<file path="config.mk">
export PLATFORM = ihp-sg13g2
export DESIGN_NAME = seg_scan_driver_flat
export DESIGN_NICKNAME = d
export VERILOG_FILES = /design/src/rtl/seg_pkg.sv /design/src/rtl/seg_scan_driver_if.sv /design/src/rtl/seg_scan_prescaler.sv /design/src/rtl/seg_scan_driver.sv /design/src/flat_wrapper.sv
export SDC_FILE = /design/constraint.sdc
export NUM_CORES = 1
export LEC_CHECK = 0
export BUFFER_PORTS_ARGS = -buffer_cell sg13g2_buf_4
export CORE_ASPECT_RATIO = 0.6
export CORE_MARGIN = 22
export CORE_UTILIZATION = 50
export DETAILED_ROUTE_END_ITERATION = 6
export GPL_TIMING_DRIVEN = 0
export PLACE_DENSITY = 0.84
export SYNTH_ARGS = -nofsm -noshare
export SYNTH_HDL_FRONTEND = slang
export SYNTH_SLANG_ARGS = --single-unit
</file>
<file path="constraint.sdc">
create_clock -name clk -period 1.2 [get_ports clk]
set_input_delay 0.24 -clock clk [delete_from_list [all_inputs] [get_ports clk]]
set_output_delay 0.24 -clock clk [all_outputs]
set_load 0.02 [all_outputs]
</file>
<file path="src/rtl/seg_pkg.sv">
// rtl/seg_pkg.sv - shared constants, nibble type and nibble select for the hex display scanner
package seg_pkg;
   localparam int SEG_MAX_DIGITS = 8;
   localparam int SEG_IDX_W      = 3;

   typedef logic [3:0] seg_nibble_t;

   function automatic seg_nibble_t seg_nibble_at(input logic [4*SEG_MAX_DIGITS-1:0] value,
                                                 input logic [SEG_IDX_W-1:0] idx);
      return value[{idx, 2'b00} +: 4];
   endfunction
endpackage

</file>
<file path="src/rtl/seg_scan_driver_if.sv">
// rtl/seg_scan_driver_if.sv - write handshake and scan outputs of the display scanner
interface seg_scan_driver_if;
   import seg_pkg::*;

   logic [31:0]          wr_data;
   logic                 wr_vld;
   logic                 wr_rdy;
   logic [SEG_IDX_W-1:0] seg_an;
   seg_nibble_t          seg_d;
   logic                 seg_blank;
   logic                 frame_done;

   modport master (output wr_data, wr_vld,
                   input  wr_rdy, seg_an, seg_d, seg_blank, frame_done);
   modport slave  (input  wr_data, wr_vld,
                   output wr_rdy, seg_an, seg_d, seg_blank, frame_done);
endinterface

</file>
<file path="src/rtl/seg_scan_prescaler.sv">
// rtl/seg_scan_prescaler.sv - free-running divide-by-DIV counter with a one-cycle tick
module seg_scan_prescaler #(
   parameter int DIV = 100000
) (
   input  logic clk,
   input  logic rst,
   output logic tick
);
   localparam int CNT_W = (DIV > 1) ? $clog2(DIV) : 1;

   logic [CNT_W-1:0] div_cnt;

   assign tick = (div_cnt == CNT_W'(DIV - 1));

   always_ff @(posedge clk) begin
      if (rst)
         div_cnt <= '0;
      else if (tick)
         div_cnt <= '0;
      else
         div_cnt <= div_cnt + CNT_W'(1);
   end
endmodule

</file>
<file path="src/rtl/seg_scan_driver.sv">
// rtl/seg_scan_driver.sv - double-buffered 8-digit hex scan driver
// Optional leading-zero blanking: LEADING_ZERO_BLANK_EN
module seg_scan_driver import seg_pkg::*; #(
   parameter int SCAN_DIV   = 100000,
   parameter int NUM_DIGITS = 8
) (
   input logic              clk,
   input logic              rst,
   seg_scan_driver_if.slave bus
);
   localparam logic [SEG_IDX_W-1:0] LAST_IDX = SEG_IDX_W'(NUM_DIGITS - 1);

   logic                 tick;
   logic                 wrap;
   logic                 swap;
   logic                 accept;
   logic [SEG_IDX_W-1:0] idx;
   logic [SEG_IDX_W-1:0] idx_next;
   logic [31:0]          pend;
   logic [31:0]          shadow;
   logic [31:0]          shadow_next;
   logic                 pend_full;
   seg_nibble_t          seg_d_q;
   logic                 frame_done_q;

   seg_scan_prescaler #(.DIV(SCAN_DIV)) u_prescaler (
      .clk  (clk),
      .rst  (rst),
      .tick (tick)
   );

   // The swap happens on the same edge the index returns to 0, so digit 0 of the
   // new frame is taken from the value being loaded, never from the old one.
   always_comb begin
      wrap     = tick && (idx == LAST_IDX);
      idx_next = idx;
      if (tick)
         idx_next = wrap ? '0 : idx + SEG_IDX_W'(1);
      swap        = wrap && pend_full;
      shadow_next = swap ? pend : shadow;
      accept      = bus.wr_vld && !pend_full;
   end

   always_ff @(posedge clk) begin
      if (rst) begin
         idx          <= '0;
         seg_d_q      <= '0;
         frame_done_q <= 1'b0;
         shadow       <= '0;
         pend         <= '0;
         pend_full    <= 1'b0;
      end else begin
         if (tick) begin
            idx     <= idx_next;
            seg_d_q <= seg_nibble_at(shadow_next, idx_next);
         end
         frame_done_q <= wrap;
         shadow       <= shadow_next;
         if (swap) begin
            pend_full <= 1'b0;
         end else if (accept) begin
            pend      <= bus.wr_data;
            pend_full <= 1'b1;
         end
      end
   end

`ifdef LEADING_ZERO_BLANK_EN
   logic blank_q;
   logic blank_next;

   always_comb begin
      blank_next = (idx_next != '0) && ((shadow_next >> {idx_next, 2'b00}) == 32'd0);
   end

   always_ff @(posedge clk) begin
      if (rst)
         blank_q <= 1'b0;
      else if (tick)
         blank_q <= blank_next;
   end

   assign bus.seg_blank = blank_q;
`else
   assign bus.seg_blank = 1'b0;
`endif

   assign bus.wr_rdy     = !pend_full;
   assign bus.seg_an     = idx;
   assign bus.seg_d      = seg_d_q;
   assign bus.frame_done = frame_done_q;
endmodule

</file>
<file path="src/flat_wrapper.sv">
// flat-port wrapper written by rule: the top's interface ports become plain ports
module seg_scan_driver_flat import seg_pkg::*;
#(
   parameter int SCAN_DIV   = 100000,
   parameter int NUM_DIGITS = 8
)
  (clk, rst, bus_wr_data, bus_wr_vld, bus_wr_rdy, bus_seg_an, bus_seg_d, bus_seg_blank, bus_frame_done);
  seg_scan_driver_if bus_i ();
  input logic clk;
  input logic rst;
  input wire logic [$bits(bus_i.wr_data)-1:0] bus_wr_data;
  input wire logic [$bits(bus_i.wr_vld)-1:0] bus_wr_vld;
  output wire logic [$bits(bus_i.wr_rdy)-1:0] bus_wr_rdy;
  output wire logic [$bits(bus_i.seg_an)-1:0] bus_seg_an;
  output wire logic [$bits(bus_i.seg_d)-1:0] bus_seg_d;
  output wire logic [$bits(bus_i.seg_blank)-1:0] bus_seg_blank;
  output wire logic [$bits(bus_i.frame_done)-1:0] bus_frame_done;
  assign bus_i.wr_data = bus_wr_data;
  assign bus_i.wr_vld = bus_wr_vld;
  assign bus_wr_rdy = bus_i.wr_rdy;
  assign bus_seg_an = bus_i.seg_an;
  assign bus_seg_d = bus_i.seg_d;
  assign bus_seg_blank = bus_i.seg_blank;
  assign bus_frame_done = bus_i.frame_done;
  seg_scan_driver #(.SCAN_DIV(SCAN_DIV), .NUM_DIGITS(NUM_DIGITS)) u_core (.clk(clk), .rst(rst), .bus(bus_i));
endmodule
</file>
==> parameters.txt, run 1 <==
Parameter                              Value

Timing
  Worst Tran Pin Value ... roughly 0.28 ns
  Final hold violation count ... 0
  Portion of the clock cycle consumed by the worst path in the final layout ... 109.9%
  Setup-failing EPs final ... between 40 and 50
  Final setup margin ... -0.1184 ns
  Final slew viol count ... 0
  Period minus WS final ... ~1.3 ns
  Maximum operating frequency ... between 700 and 800 MHz
  RSZ-0062 raised after global routing ... true
  Max-fanout violation count ... 1
  Worst relative slew slack ... just under 90%
  Clock tree skew after final layout ... just over 0.005 ns

Clocking
  H-tree Lvls ... 4
  Later-pin clock latency in the skew report ... about 0.30 ns
  Number of CTS-inserted buffers ... 17
  Bufs on Longest Clock Path ... 2
  Num Clock Sinks ... 90
  Root Buffer ... sg13g2_buf_8
  Clock-pin slew on the worst setup and hold paths ... 0.03 ns
  TritonCTS clock tree ... done

Pwr
  Total power per unit cell area ... 690.4 nW/um^2
  Worst vdd ir ... 12640 uV
  Leakage Power ... about 350 nW

Detailed routing
  Detailed Routing Iterations Pass 1 ... 4
  Routed len/inst ... between 20 and 30 um
  DRT Wirelength ... between 15 and 20 mm
  Routed via count ... about 3800
  Post-DRT Antenna Nets ... 0
  DRC Markers ... 0
  Starting DRC count in detailed routing ... ~260
  Via-per-instance ratio ... ~5.6

Synth
  Share of Yosys cell area claimed by the top area cell type ... 57.63%
  Cell taking the most area after synthesis ... sg13g2_dfrbpq_1
  Netlist area before placement ... roughly 7700 um^2
  Synth warn ... 1
  Top cells by area, synth ... sg13g2_dfrbpq_1, sg13g2_nand2_1, sg13g2_a21oi_1
  Number of standard cells after synthesis ... 446
  Number of distinct standard cells referenced by the synthesized netlist ... 28
  Most instantiated flip-flop cell in the synthesis netlist ... sg13g2_dfrbpq_1
  Sequential-to-total area share from yosys stat ... roughly 58%
  Synthesis-stage register bit count ... 90
  Mapped Avg Cell Area ... 17.16 um^2

Critical path
  Delay of the slowest cell on the worst path ... between 0.15 and 0.2 ns
  Maximum fanout along the worst path ... 3
  Critical path required time ... ~1.4 ns
  Most frequent cell on the critical path ... sg13g2_buf_2
  Arrival time of the worst setup path ... ~1.5 ns
  Cell chain of the critical path ... nor2b_2 -> nand4_1 -> buf_2 -> nor4_2 -> buf_2 -> mux2_1 -> o21ai_1 -> a21oi_1
  Startpoint type of the worst setup path ... register
  WS Path Type ... register to register
  Standard cell with the maximum stage delay on the critical path ... sg13g2_dfrbpq_2
  Setup crit end kind ... register

Cells and area
  Commonest non-fill, non-tap cells in the layout ... sg13g2_nand2_1, sg13g2_tiehi, sg13g2_dfrbpq_1
  Commonest non-fill, non-tap cell in the layout ... sg13g2_nand2_1
  Final Net Count ... between 600 and 700
  Number of antenna diodes ... 0
  Fill count ... 618
  Synthesis-to-finish area growth ... 41.81%
  Layout Cells excl Fill ... 669
  Final design area excluding fillers ... approximately 11000 um^2
  Ratio of cells with drive above 1 in the final layout ... roughly 27%

Place
  RD Place Congestion ... between 0.5 and 0.6
  Detail Placement HPWL ... 11.64 mm
  DP Cell Count ... around 600
  Post-detailed-placement cell area ... about 9100 um^2
  Number of input and output port buffers inserted ... 42

Floorplan
  Core Rows ... 25
  Placeable core region ... roughly 15000 um^2
  Tap Cells ... 0
  Horizontal die dimension ... between 200 and 250 um
  Effective utilization at floorplan ... between 50% and 60%
  I/O pin total ... 45
  Vertical die dimension ... 139.8 um
  Total Die Area ... about 28000 um^2

Global routing
  Wire length of the first global-routing pass ... 25.03 mm
  Grt ovf ... 0
  Vias in the first global route ... around 3800
  All-layer global routing usage ... 7.736%
  Pin count of the biggest net entering global routing ... 17
  Initial antenna violation count ... 0

Worst hold path
  Hold WC Path Type ... input port to register

Job
  Maxcap violations ... 0

Outcome
  Violations in the final reports ... fanout limit, setup timing
  Result of the run ... finished with violations
==> path summary, 6_finish.rpt <==
kind | start | to | slack [ns] | cells after the start
setup / recovery | u_core.u_prescaler.div_cnt[7] | u_core.bus.seg_d[3] | -0.12 | 8
hold / removal | bus_wr_data[8] | u_core.pend[8] | 0.11 | 3
hold reg to reg | u_core.pend[27] | u_core.shadow[27] | 0.29 | 2
setup reg to reg | u_core.u_prescaler.div_cnt[7] | u_core.bus.seg_d[3] | -0.12 | 8
==> state kept, by name (all words and copies together) (netlist names) <==
name,flops
u_core.u_prescaler.div_cnt,17
u_core.bus.frame_done,1
u_core.bus.seg_d,4
u_core.pend_full,1
u_core.shadow,32
u_core.bus.seg_an,3
u_core.pend,32
==> synthesized netlist by cell type (all sizes together), types with 3 or more instances <==
cell,count
a21oi,70
a22oi,4
and2,12
and4,6
buf,25
dfrbpq,90
inv,9
mux2,8
mux4,4
nand2,139
nand4,4
nor2,29
nor2b,5
nor3,4
nor4,3
o21ai,7
xnor2,11
xor2,8
==> cell type report <==
| class | instances | area (um^2) | share of cell area [%] |
|---|---|---|---|
| clock buffers | 24 | 800.2 | 7.375 |
| repair buffers | 106 | 1350 | 12.44 |
| multi-input cells | 320 | 3302 | 30.43 |
| inverters | 9 | 50.80 | 0.4682 |
| flip-flops and latches | 90 | 4433 | 40.85 |
| plain buffers | 23 | 221.4 | 2.040 |
| tie cells | 91 | 660.4 | 6.087 |
| clock inverters | 6 | 32.66 | 0.3010 |
==> critical path, delay by kind of cell (launching register included) <==
| kind | cells | cell delay (ns) |
|---|---|---|
| AND/OR/NAND/NOR | 3 | 0.39 |
| buffers and inverters | 2 | 0.28 |
| flip-flops | 1 | 0.19 |
| multiplexers | 1 | 0.19 |
| AO/OA/AOI/OAI | 2 | 0.16 |
==> power by group <==
part	switching, mW	internal, mW
Sequential	0.0297	4.15
Clock	0.970	2.08
Combinational	0.159	0.109
Total	1.16	6.33
==> cells by family (layout without fill, tap and decap cells) <==
family / after synthesis / after routing / synth area share, %
and+or+nand+nor: 205 / 205 / 21.37
DFF: 90 / 90 / 57.63
AOI/OAI and AO/OA: 84 / 84 / 10.24
buffers and inverters: 34 / 168 / 3.083
xor gates and xnor gates: 19 / 19 / 3.605
muxes: 12 / 12 / 3.889
other: 2 / 91 / 0.1897
==> what timing repair did <==
action,CTS,global route
hold buffers,0,0
pin swaps,15,42
setup buffers,26,18
resized for setup,47,81
setup endpoints to repair,51,74
==> per-layer routing <==
metal	vias up	routed length [um]	track usage (%)
Metal3	130	7564	12.73
Metal4	2	913	0.1263
Metal2	1741	8930	18.82
Metal5	-	30	0
Metal1	1903	-	-
==> metrics by stage <==
stage / util (%) / hold slack [ns] / TNS [ns] / setup slack, ns / power, mW
floorplan: - / 0.2594 / -0.1253 / -0.03672 / 4.316
global placement: 59.25 / 0.2700 / -10.97 / -0.3306 / 4.415
detailed placement: 60.31 / 0.2867 / -17.43 / -0.5119 / 4.434
CTS: 68.43 / 0.08977 / -0.1605 / -0.03818 / 7.474
global route: 72.05 / 0.08173 / -5.061 / -0.2043 / 7.664
finish: 72.05 / 0.1097 / -2.473 / -0.1184 / 7.490
(Power assumes the default switching activity.)
==> inputs of run 2 (changes only) <==
Settings changed: BUFFER_PORTS_ARGS -buffer_cell sg13g2_buf_4 to unset, DONT_BUFFER_PORTS set to 1, PLACE_DENSITY 0.84 to 0.81.
==> parameters.txt, run 2 (synthesized netlist as in run 1, its figures left out) <==
Parameter                              Value

Outcome
  Result of the run ... finished with violations
  Violations in the final reports ... fanout limit, setup timing

Critical path
  Critical path required time ... 1.37 ns
  Delay of the slowest cell on the worst path ... around 0.26 ns
  Maximum fanout along the worst path ... 5
  Standard cell with the maximum stage delay on the critical path ... sg13g2_dfrbpq_1
  WS Path Type ... register to register
  Setup crit end kind ... register
  Startpoint type of the worst setup path ... register
  Family with the most delay on the worst path ... buffers and inverters
  Arrival time of the worst setup path ... 1.59 ns
  Number of buffers and inverters on the critical path ... 6
  Cell chain of the critical path ... nand4_1 -> buf_2 -> buf_1 -> buf_1 -> buf_1 -> buf_1 -> buf_1 -> o21ai_1 -> a21o_1 -> a221oi_1 -> o21ai_1
  Setup slack of the worst register-to-register path ... -0.22 ns
  Most frequent cell on the critical path ... sg13g2_buf_1

Clocking
  Clock-pin slew on the worst setup and hold paths ... 0.03 ns
  Bufs on Longest Clock Path ... 2
  Number of CTS-inserted buffers ... 17
  # hold bufs at CTS ... 0
  Root Buffer ... sg13g2_buf_8
  Later-pin clock latency in the skew report ... ~0.3 ns
  H-tree Lvls ... 4
  TritonCTS clock tree ... done
  Num Clock Sinks ... 90

Pwr
  Total power per unit cell area ... 739.5 nW/um^2
  Power consumption ... around 7.4 mW
  Switching part of the total power ... between 10 and 15%
  Combinational power share ... approximately 2.6%
  Worst vdd ir ... between 20000 and 25000 uV
  Int Power ... approximately 6.3 mW
  Leakage Power ... around 390 nW
  Switching power total ... 1.108 mW
  Part of the total power dissipated in sequential elements ... 56.4%
  Clock network fraction of total power ... 41.0%

Cells and area
  Final design area excluding fillers ... around 10000 um^2
  Commonest non-fill, non-tap cell in the layout ... sg13g2_nand2_1
  Commonest non-fill, non-tap cells in the layout ... sg13g2_nand2_1, sg13g2_tiehi, sg13g2_dfrbpq_1
  Final Net Count ... 650
  Number of antenna diodes ... 0
  Ratio of cells with drive above 1 in the final layout ... between 15 and 20%
  Synthesis-to-finish area growth ... 30.85%
  Largest registers ... u_core.pend (32), u_core.shadow (32), u_core.u_prescaler.div_cnt (17)

Global routing
  Initial antenna violation count ... 0
  All-layer global routing usage ... 7.308%
  Grt ovf ... 0
  Wire length of the first global-routing pass ... 23.48 mm
  Vias in the first global route ... roughly 3600
  Pin count of the biggest net entering global routing ... 17

Floorplan
  Horizontal die dimension ... about 200 um
  Vertical die dimension ... around 140 um
  I/O pin total ... between 40 and 50
  Core Rows ... 25
  Tap Cells ... 0
  Effective utilization at floorplan ... 50.81%
  Placeable core region ... between 15000 and 20000 um^2
  Total Die Area ... ~28000 um^2

Place
  Post-detailed-placement cell area ... about 8500 um^2
  RD Place Congestion ... 0.5132
  Number of input and output port buffers inserted ... 0
  Detail Placement HPWL ... 11.31 mm

Timing
  Portion of the clock cycle consumed by the worst path in the final layout ... 118.2%
  Worst relative slew slack ... about nine tenths
  Final setup margin ... -0.2185 ns
  Worst Tran Pin Value ... 0.2272 ns
  Final hold violation count ... 0
  Setup-failing EPs final ... 40
  Final slew viol count ... 0
  Clock tree skew after final layout ... ~0.006 ns
  RSZ-0062 raised after global routing ... true
  Maximum operating frequency ... 705.0 MHz
  Max-fanout violation count ... 1
  Period minus WS final ... approximately 1.4 ns

Detailed routing
  Routed via count ... ~3500
  DRC Markers ... 0
  DRT Wirelength ... ~16 mm
  Post-DRT Antenna Nets ... 0
  Via-per-instance ratio ... 5.584
  Starting DRC count in detailed routing ... 180
  Detailed Routing Iterations Pass 1 ... 4
  Routed len/inst ... around 26 um

Job
  Maxcap violations ... 0

Worst hold path
  Hold WC Path Type ... input port to register
-- run 2: repair_timing --
item | 4_1_cts | 5_1_grt
resized for setup | 53 | 33
endpoints found under the setup margin | 50 | 74
setup buffers | 24 | 21
pin swaps | 14 | 22
-- run 2: power by group through the flow --
stage / Sequential (mW) / Combinational [mW] / Clock (mW)
after floorplan: 4.20 / 0.119 / 0
after global placement: 4.21 / 0.149 / 0
after detailed placement: 4.21 / 0.165 / 0
after CTS: 4.17 / 0.172 / 3.08
after global routing: 4.18 / 0.219 / 3.19
final: 4.17 / 0.193 / 3.04
-- run 2: worst paths after layout --
path | startpoint | to | cells after the start
max | u_core.pend_full | u_core.bus.seg_d[2] | 11
min | bus_wr_data[12] | u_core.pend[12] | 2
max reg2reg | u_core.pend_full | u_core.bus.seg_d[2] | 11
min reg2reg | u_core.shadow[23] | u_core.shadow[23] | 2
-- run 2: metal layers --
layer,wire (um),GRT usage [%],share of wire [%],up-vias
Metal5,104,0,0.64,-
Metal2,7963,16.65,49,1569
Metal3,7407,12.97,46,118
Metal1,-,-,-,1813
Metal4,760,0,4.7,7
-- run 2: worst reg2reg max path, stage delays in order, from the launching register on --
cell	delay [ns]
sg13g2_dfrbpq_1	0.26
sg13g2_nand4_1	0.14
sg13g2_buf_2	0.13
sg13g2_buf_1	0.08
sg13g2_buf_1	0.08
sg13g2_buf_1	0.09
sg13g2_buf_1	0.08
sg13g2_buf_1	0.08
sg13g2_o21ai_1	0.09
sg13g2_a21o_1	0.10
sg13g2_a221oi_1	0.08
sg13g2_o21ai_1	0.09
-- run 2: final cells by class --
cell class	instances	area (um^2)
Inverter	9	56.25
Multi-Input combinational cell	320	3148
Tie cell	91	660.4
Clock buffer	26	814.7
Sequential cell	90	4427
Buffer	23	252.2
Clock inverter	6	32.66
Fill cell	677	5048
Timing Repair Buffer	63	620.5
-- run 2: stage by stage --
stage	hold WS [ns]	util (%)	setup slack (ns)	TNS, ns	instances
6_report	0.04204	66.48	-0.2185	-5.465	628
5_1_grt	0.02072	66.48	-0.2675	-7.999	628
4_1_cts	0.02650	64.36	-0.1163	-2.028	610
3_5_place_dp	0.2847	56.27	-0.5170	-16.37	557
3_3_place_gp	0.2706	55.20	-0.3332	-11.47	535
2_1_floorplan	0.2594	-	-0.03672	-0.1253	535
